### config.mk
export PLATFORM = asap7
export DESIGN_NAME = lane_fifo_flat
export DESIGN_NICKNAME = d
export VERILOG_FILES = /design/src/rtl/pcie_phy_pkg.sv /design/src/rtl/lane_fifo_if.sv /design/src/rtl/lane_fifo_mem.sv /design/src/rtl/lane_fifo.sv /design/src/flat_wrapper.sv
export SDC_FILE = /design/constraint.sdc
export NUM_CORES = 1
export LEC_CHECK = 0
export ABC_AREA = 1
export BUFFER_PORTS_ARGS = -buffer_cell BUFx2_ASAP7_75t_R
export CAP_MARGIN = 20
export CORE_AREA = 2.5 2.5 12.4 13.6
export CORNER = TC
export DETAILED_ROUTE_END_ITERATION = 12
export DIE_AREA = 0 0 14.9 16.1
export PLACE_DENSITY = 0.76
export RECOVER_POWER = 25
export SYNTH_ARGS = -nofsm -noshare
export SYNTH_HDL_FRONTEND = slang
export SYNTH_HIERARCHICAL = 1
export SYNTH_MINIMUM_KEEP_SIZE = 0
export SYNTH_SLANG_ARGS = --single-unit
### constraint.sdc
# times in ps, capacitances in fF
create_clock -name clk -period 435 [get_ports clk]
set_clock_uncertainty 20 [all_clocks]
set_input_delay 65.25 -clock clk [delete_from_list [all_inputs] [get_ports clk]]
set_output_delay 65.25 -clock clk [all_outputs]
set_load 2 [all_outputs]
### src/rtl/pcie_phy_pkg.sv
// Shared lane constants and types for the PHY lane datapath.
// Holds the lane byte type and lane FIFO default sizing.
package pcie_phy_pkg;

  localparam int LANE_W             = 8;
  localparam int LANE_FIFO_DEPTH    = 8;
  localparam int LANE_FIFO_AF_THRESH = 6;
  localparam int LANE_FIFO_AE_THRESH = 2;

  typedef logic [LANE_W-1:0] lane_byte_t;

  // The occupancy counter needs one extra bit so that "full" can be told apart from "empty".
  function automatic int lane_fifo_cnt_w(input int depth);
    return $clog2(depth) + 1;
  endfunction

endpackage

### src/rtl/lane_fifo_if.sv
// Lane FIFO handshake bundle; master = producer/consumer side, slave = FIFO.
// err_* signals exist only when LANE_FIFO_ERR_EN is defined.
interface lane_fifo_if #(parameter int DATA_WIDTH = 8);

  logic [DATA_WIDTH-1:0] data_in;
  logic                  push;
  logic                  pop;
  logic [DATA_WIDTH-1:0] data_out;
  logic                  valid_out;
  logic                  full;
  logic                  empty;
  logic                  almost_full;
  logic                  almost_empty;
`ifdef LANE_FIFO_ERR_EN
  logic                  err_overflow;
  logic                  err_underflow;
`endif

  modport master (
    output data_in, push, pop,
    input  data_out, valid_out, full, empty, almost_full, almost_empty
`ifdef LANE_FIFO_ERR_EN
    , input err_overflow, err_underflow
`endif
  );

  modport slave (
    input  data_in, push, pop,
    output data_out, valid_out, full, empty, almost_full, almost_empty
`ifdef LANE_FIFO_ERR_EN
    , output err_overflow, err_underflow
`endif
  );

endinterface

### src/rtl/lane_fifo_mem.sv
// Register-array storage for lane_fifo: one synchronous write port and one registered read port.
// Array contents are never reset; only the read register is.
module lane_fifo_mem #(
  parameter int DATA_WIDTH = 8,
  parameter int DEPTH      = 8,
  localparam int ADDR_W    = $clog2(DEPTH)
) (
  input  logic                  clk,
  input  logic                  reset,
  input  logic                  we,
  input  logic [ADDR_W-1:0]     waddr,
  input  logic [DATA_WIDTH-1:0] wdata,
  input  logic                  re,
  input  logic [ADDR_W-1:0]     raddr,
  output logic [DATA_WIDTH-1:0] rdata
);

  logic [DATA_WIDTH-1:0] mem [DEPTH];

  always_ff @(posedge clk) begin
    if (we) mem[waddr] <= wdata;
  end

  // A same-edge read and write of one slot returns the old entry, which is what push+pop on a full FIFO needs.
  always_ff @(posedge clk) begin
    if (reset)   rdata <= '0;
    else if (re) rdata <= mem[raddr];
  end

endmodule

### src/rtl/lane_fifo.sv
// Per-lane byte FIFO behind the demux; 1-cycle registered read, flags decoded from the registered count.
// Pushes are dropped when full (unless popping), pops are ignored when empty; LANE_FIFO_ERR_EN adds sticky error flags.
module lane_fifo
  import pcie_phy_pkg::*;
#(
  parameter int DATA_WIDTH = LANE_W,
  parameter int DEPTH      = LANE_FIFO_DEPTH,
  parameter int AF_THRESH  = LANE_FIFO_AF_THRESH,
  parameter int AE_THRESH  = LANE_FIFO_AE_THRESH
) (
  input  logic          clk,
  input  logic          reset,
  lane_fifo_if.slave    bus
);

  localparam int PTR_W = $clog2(DEPTH);
  localparam int CNT_W = lane_fifo_cnt_w(DEPTH);

  logic [PTR_W-1:0] wr_ptr;
  logic [PTR_W-1:0] rd_ptr;
  logic [CNT_W-1:0] count;
  logic             do_push;
  logic             do_pop;
  logic             valid_q;

  assign bus.full         = (count == CNT_W'(DEPTH));
  assign bus.empty        = (count == '0);
  assign bus.almost_full  = (count >= CNT_W'(AF_THRESH));
  assign bus.almost_empty = (count <= CNT_W'(AE_THRESH));

  // When full, a simultaneous pop frees the slot being written, so the push is still taken.
  assign do_pop  = bus.pop && !bus.empty;
  assign do_push = bus.push && (!bus.full || bus.pop);

  always_ff @(posedge clk) begin
    if (reset) begin
      wr_ptr  <= '0;
      rd_ptr  <= '0;
      count   <= '0;
      valid_q <= 1'b0;
    end else begin
      valid_q <= do_pop;
      if (do_push) wr_ptr <= wr_ptr + PTR_W'(1);
      if (do_pop)  rd_ptr <= rd_ptr + PTR_W'(1);
      case ({do_push, do_pop})
        2'b10:   count <= count + CNT_W'(1);
        2'b01:   count <= count - CNT_W'(1);
        default: count <= count;
      endcase
    end
  end

  assign bus.valid_out = valid_q;

  lane_fifo_mem #(
    .DATA_WIDTH (DATA_WIDTH),
    .DEPTH      (DEPTH)
  ) u_mem (
    .clk   (clk),
    .reset (reset),
    .we    (do_push && !reset),
    .waddr (wr_ptr),
    .wdata (bus.data_in),
    .re    (do_pop),
    .raddr (rd_ptr),
    .rdata (bus.data_out)
  );

`ifdef LANE_FIFO_ERR_EN
  logic ovf_q;
  logic unf_q;

  always_ff @(posedge clk) begin
    if (reset) begin
      ovf_q <= 1'b0;
      unf_q <= 1'b0;
    end else begin
      if (bus.push && !do_push) ovf_q <= 1'b1;
      if (bus.pop && bus.empty) unf_q <= 1'b1;
    end
  end

  assign bus.err_overflow  = ovf_q;
  assign bus.err_underflow = unf_q;
`endif

endmodule

### src/flat_wrapper.sv
// flat-port wrapper written by rule: the top's interface ports become plain ports
module lane_fifo_flat import pcie_phy_pkg::*;
#(
  parameter int DATA_WIDTH = LANE_W,
  parameter int DEPTH      = LANE_FIFO_DEPTH,
  parameter int AF_THRESH  = LANE_FIFO_AF_THRESH,
  parameter int AE_THRESH  = LANE_FIFO_AE_THRESH
)
  (clk, reset, bus_data_in, bus_push, bus_pop, bus_data_out, bus_valid_out, bus_full, bus_empty, bus_almost_full, bus_almost_empty);
  lane_fifo_if #(.DATA_WIDTH(DATA_WIDTH)) bus_i ();
  input  logic clk;
  input  logic reset;
  input wire logic [$bits(bus_i.data_in)-1:0] bus_data_in;
  input wire logic [$bits(bus_i.push)-1:0] bus_push;
  input wire logic [$bits(bus_i.pop)-1:0] bus_pop;
  output wire logic [$bits(bus_i.data_out)-1:0] bus_data_out;
  output wire logic [$bits(bus_i.valid_out)-1:0] bus_valid_out;
  output wire logic [$bits(bus_i.full)-1:0] bus_full;
  output wire logic [$bits(bus_i.empty)-1:0] bus_empty;
  output wire logic [$bits(bus_i.almost_full)-1:0] bus_almost_full;
  output wire logic [$bits(bus_i.almost_empty)-1:0] bus_almost_empty;
  assign bus_i.data_in = bus_data_in;
  assign bus_i.push = bus_push;
  assign bus_i.pop = bus_pop;
  assign bus_data_out = bus_i.data_out;
  assign bus_valid_out = bus_i.valid_out;
  assign bus_full = bus_i.full;
  assign bus_empty = bus_i.empty;
  assign bus_almost_full = bus_i.almost_full;
  assign bus_almost_empty = bus_i.almost_empty;
  lane_fifo #(.DATA_WIDTH(DATA_WIDTH), .DEPTH(DEPTH), .AF_THRESH(AF_THRESH), .AE_THRESH(AE_THRESH)) u_core (.clk(clk), .reset(reset), .bus(bus_i));
endmodule
==> flow_summary.ini, run 1 <==
[yosys]
syn_inst = 470
synthArstFlopShare_pct = 0
synth_ff_type = DFFHQNx1
netlist_area_um2 = 61.53
avgSynthCellArea_um2 = 0.1309
synth_seq_area_share_pct = 39.34
synth_cell_types = 25
synth_nets = 483
ys_ff_latch = 83
yosys_warnings = 34

[timing]
finalSetupTns_ps = 0
timing.final.crit_share_pct = 87.73
finalSetupViolCount = 0
fmax_mhz = 2620
rsz0062_at_grt = no
worst_slew_margin_rel_pct = 51.54
tightest_slew_ps = 155.1
finalMaxSlewViolations = 0
hold_viol_final = 0
period_minus_slack_ps = 381.6

[power_and_ir_drop]
power_density_mw_per_mm2 = 12620
ir_worst_vdd_mv = 5.359
p_leak_nw = 54.30

[job]
maxCapViolations = 0

[critical_path]
cp.required_ps = 464
cp_max_fo = 12
endpoint_kind = flop
crit_arrival_ps = 411
critPathLaunchType = flop
cpPeakStageDelay_ps = 76
crit_top_cell = INVx1
critPathSlowestCell = INVx1
criticalPathCategory = flop to flop
crit_chain = BUFx2 -> NAND2x1 -> OAI21x1 -> INVx1 -> INVx1 -> AO21x1 -> AOI21x1

[clocking]
cts-buffers-inserted = 9
clock-root-buffer = BUFx4
cts_hold_buf = 0
cts_buffer_depth = 2
cts_tree = built
cts_setup_buffers = 0
cts_max_level = 3
clk_latency_ps = 64
cts_resized = 0
cts_sinks = 83
clkTransAtPathRegs_ps = 26

[global_routing]
m4_usage_pct = 1.697
grt_remaining_overflow = 0
grt_util_m2_pct = 11.76
m3_usage_pct = 10.02
grt_pass1_wl_um = 1653
top_usage_layer = M2
grt_pass1_vias = 3451
grt_start_max_net_pins = 32
grt_use_total_pct = 5.235

[floorplanning]
dieArea_um2 = 239.9
die_y_um = 16.10
core_area_um2 = 106.1
io_pins = 25
initial_utilization_pct = 57.97
placementRows = 40
die_w_um = 14.90

[routing]
wl_um = 1017
drtAntennaViolNets = 0
vias_per_cell = 6.467
vias = 3673
wire_per_inst_um = 1.790
detail_route.drc_violations = 0
drt_pre_antenna_iters = 2
dr.first_iter.drc_count = 68

[cells_and_area]
drive_gt1_share_pct = 20.90
insertedDiodeCount = 0
final_util_pct = 60.43
final_nets = 496
area_growth_pct = 4.241

[hold_path]
worstHoldPathType = input port to flop

[place]
detailedPlacementHpwl_um = 732
io_buffers = 24
gp_congestion = 0.5339

[status]
outcome = finished clean
registers in the layout, summed over array words and instances (netlist names):
signal,count
u_core/bus.valid_out,1
u_core/count,4
u_core/rd_ptr,3
u_core/u_mem/mem,64
u_core/u_mem/rdata,8
u_core/wr_ptr,3
cell usage after synthesis, types with 4 or more instances:
cell type / number / share of area, %
BUFx6f: 17 / 4.0
NOR2x1: 55 / 7.8
OAI21x1: 26 / 4.9
DFFHQNx1: 83 / 39
INVx2: 5 / 0.47
INVx1: 32 / 2.3
AO21x1: 39 / 5.5
BUFx4f: 4 / 0.76
BUFx12f: 4 / 1.7
OA21x2: 33 / 5.5
AND2x2: 5 / 0.71
AOI21x1: 51 / 9.7
AND3x1: 7 / 1.0
OR3x1: 8 / 1.1
NOR2x2: 5 / 1.2
NAND2x1: 83 / 12
layout by cell type, fill, tap and decap left out:
cell and count:
BUFx4f 1, INVx2 5, OAI21x1 26, FAx1 1
BUFx24 1, BUFx6f 1, INVx4 1, AO21x1 39
BUFx3 5, NAND2x1 84, NOR2x2 5, AO21x2 3
BUFx10 3, OR3x1 8, AND3x1 7, OA21x2 33
DFFHQNx1 83, BUFx4 9, INVx3 2, AOI21x1 51
BUFx2 26, INVx1 32, OR2x2 1, AND2x2 5
NOR2x1 55, OR2x4 1
critical path, delay by kind of cell, from the launching register on:
kind / cells / cell delay [ps]
AO/OA/AOI/OAI: 3 / 77
buffers and inverters: 3 / 170
AND/OR/NAND/NOR: 1 / 30
flip-flops: 1 / 63
layout make-up:
cell class                      count  area, µm²
Clock buffer                       15      2.158
Fill cell                         604      42.01
Clock inverter                      1    0.07290
Sequential cell                    83      24.20
Timing Repair Buffer               31      2.406
Inverter                           39      1.852
Tap cell                           80      2.333
Multi-Input combinational cell    319      31.11
report_power, final:
group	leakage, nW	switching [mW]	internal, mW
clock network	2.99	0.0768	0.0961
registers	18.4	0.0420	0.315
logic	32.9	0.158	0.121
total	54.3	0.277	0.532
worst paths after layout:
kind | from | cells after the start | slack [ps] | end
min | bus_pop | 3 | 6 | u_core/bus.valid_out
min reg2reg | u_core/u_mem/mem[1][7] | 2 | 45 | u_core/u_mem/mem[1][7]
max reg2reg | u_core/count[2] | 7 | 53 | u_core/u_mem/rdata[6]
max | u_core/count[2] | 7 | 53 | u_core/u_mem/rdata[6]
metrics by stage:
stage                     setup slack [ps]  hold slack [ps]  instances  cell area, µm²  total power, mW
after global placement               64.26            45.62        552           61.99           0.6467
final                                53.38            5.675        568           64.14           0.8094
after global routing                 31.03            2.807        568           64.14           0.8382
after CTS                            56.35            5.997        568           64.22           0.8152
after detailed placement             59.66            45.31        552           61.99           0.6500
after floorplan                      98.96            43.89        470           61.53           0.6148
metal layers:
metal | share of wire (%) | wire length (µm)
M5 | 2.9 | 29
M7 | 0 | 0
M6 | 0 | 0
M2 | 43 | 436
M3 | 48 | 485
M4 | 6.5 | 66
kinds of logic after synthesis:
kind of cell	share of synthesized area, %
AOI/OAI and AO/OA	26.11
and+or+nand+nor	24.22
buffers and inverters	10.00
adders and majority gates	0.3318
DFF	39.34
No activity file was read; power rests on OpenSTA's default activity.
==> inputs of run 2 (changes only) <==
BUFFER_PORTS_ARGS = -buffer_cell BUFx4_ASAP7_75t_R   (was -buffer_cell BUFx2_ASAP7_75t_R)
==> run 2 against run 1 <==
  * Register-to-register slack improved by 8 ps
  * Global-route usage about the same
  * Sequential cell count stayed put
  * Largest cell class unchanged
  * Critical endpoint is now u_core/u_mem/rdata[7]
  * Routed wire length shrank 1.3%
==> flow_summary.ini, run 2 (same netlist as run 1, synthesis figures left out) <==
[critical_path]
cp_top_family = buffers and inverters
critPathLaunchType = flop
r2r_slack_ps = 61
path_buf_inv = 2
cp_max_fo = 12
cpPeakStageDelay_ps = 87
crit_arrival_ps = 403
reg2reg_depth = 6
crit_top_cell = INVx1
endpoint_kind = flop
cp.required_ps = 464
timing.rr.start = u_core/count[2]
rr_endpoint = u_core/u_mem/rdata[7]
critPathSlowestCell = DFFHQNx1
criticalPathCategory = flop to flop
crit_chain = NAND2x2 -> OAI21x1 -> INVx1 -> INVx1 -> AO21x1 -> AOI21x1

[global_routing]
grt_pass1_vias = 3433
grt_start_max_net_pins = 42
grt_pass1_wl_um = 1645
grt_remaining_overflow = 0
grt_use_total_pct = 5.225

[timing]
timing.final.crit_share_pct = 85.96
finalSetupViolCount = 0
period_minus_slack_ps = 373.9
rsz0062_at_grt = no
worst_slew_margin_rel_pct = 51.13
fmax_mhz = 2674
tightest_slew_ps = 156.4
finalMaxSlewViolations = 0
finalSetupTns_ps = 0
hold_viol_final = 0
worst_slack_ps = 61.06

[power_and_ir_drop]
finalPower_mw = 0.7859
p_leak_nw = 54.12
pwr-share-seq_pct = 45.9
p_switching_mw = 0.2769
swShare_pct = 35.24
ir_worst_vdd_mv = 5.185
power_frac_clock_pct = 18.2
power_density_mw_per_mm2 = 12280
power.internal_mw = 0.5089
p_comb_share_pct = 35.9

[cells_and_area]
final_nets = 492
drive_gt1_share_pct = 20.45
top_register = u_core/u_mem/mem
stdcell_count = 564
area_growth_pct = 4.004
insertedDiodeCount = 0
top_regs = u_core/u_mem/mem (64), u_core/u_mem/rdata (8), u_core/count (4)
fill_cells = 587
final_cell_mix = NAND2x1 (83), DFFHQNx1 (83), NOR2x1 (55)
fin_area_um2 = 63.99
largest_reg_flops = 64

[hold_path]
min-delay-start = reset
worstHoldPathType = input port to flop
hold_depth = 2
hold_path_end = u_core/count[0]

[routing]
wl_m4_um = 62
dr.first_iter.drc_count = 36
drtAntennaViolNets = 0
drt_pre_antenna_iters = 4
vias = 3577
routed-wl-m3_um = 477
vias_per_cell = 6.342
detail_route.drc_violations = 0
wl_m2_um = 430
wl_um = 1004
wire_per_inst_um = 1.780

[place]
placed_area_um2 = 62.29
gp_congestion = 0.5317
detailedPlacementHpwl_um = 711.5
io_buffers = 24
pre_cts_slack_ps = 78.09
placedCellCount = 548

[floorplanning]
die_w_um = 14.90
initial_utilization_pct = 57.97
die_y_um = 16.10
io_pins = 25
placementRows = 40
dieArea_um2 = 239.9
core_area_um2 = 106.1

[clocking]
cts_buffer_depth = 2
clock-root-buffer = BUFx4
cts_sinks = 83
cts_hold_buf = 0
cts-buffers-inserted = 9
clkTransAtPathRegs_ps = 26
cts_max_level = 3
cts_resized = 0
cts_tree = built
clk_latency_ps = 65
cts_setup_buffers = 0

[status]
outcome = finished clean

[job]
maxCapViolations = 0
## run 2: how the worst max path moves through the flow
stage / from / to / slack [ps] / depth (start not counted)
after floorplan: u_core/count[0] / u_core/u_mem/mem[3][3] / 99 / 10
after global placement: u_core/count[2] / u_core/u_mem/mem[7][6] / 82 / 9
after detailed placement: u_core/count[2] / u_core/u_mem/mem[7][4] / 78 / 9
after CTS: u_core/count[2] / u_core/u_mem/mem[0][6] / 74 / 10
after global routing: u_core/count[2] / u_core/u_mem/rdata[0] / 37 / 6
final: u_core/count[2] / u_core/u_mem/rdata[7] / 61 / 6
## run 2: layer usage
layer	track usage (%)	part of all wire, %
M7	0	0
M6	0	0
M5	2.195	3.3
M4	1.600	6.2
M3	10.05	48
M2	11.60	43
## run 2: worst register-to-register path, stage delays in order, from the launching register on
cell and delay (ps):
DFFHQNx1 87, NAND2x2 35, OAI21x1 26, INVx1 78, INVx1 62, AO21x1 39, AOI21x1 13
## run 2: cell type report
type                            instances  area [µm²]  area share (%)
Tap cell                               80       2.333           3.645
Sequential cell                        83       24.20           37.82
Multi-Input combinational cell        319       31.17           48.71
Clock inverter                          3      0.2187          0.3418
Timing Repair Buffer                   27       2.697           4.215
Inverter                               39       1.852           2.894
Clock buffer                           13       1.516           2.370
## run 2: power by group through the flow
stage               Sequential (mW)  Combinational, mW  Clock [mW]
floorplan                     0.364              0.251           0
detailed placement            0.371              0.284           0
global route                  0.364              0.300       0.152
CTS                           0.361              0.285       0.145
finish                        0.361              0.282       0.143
global placement              0.370              0.282           0
## run 2: through the flow
stage	hold WS, ps	utilization (%)
final	11.14	60.29
after global placement	45.47	58.68
after CTS	9.340	60.32
after detailed placement	45.24	58.68
after global routing	7.362	60.29
after floorplan	43.89	-
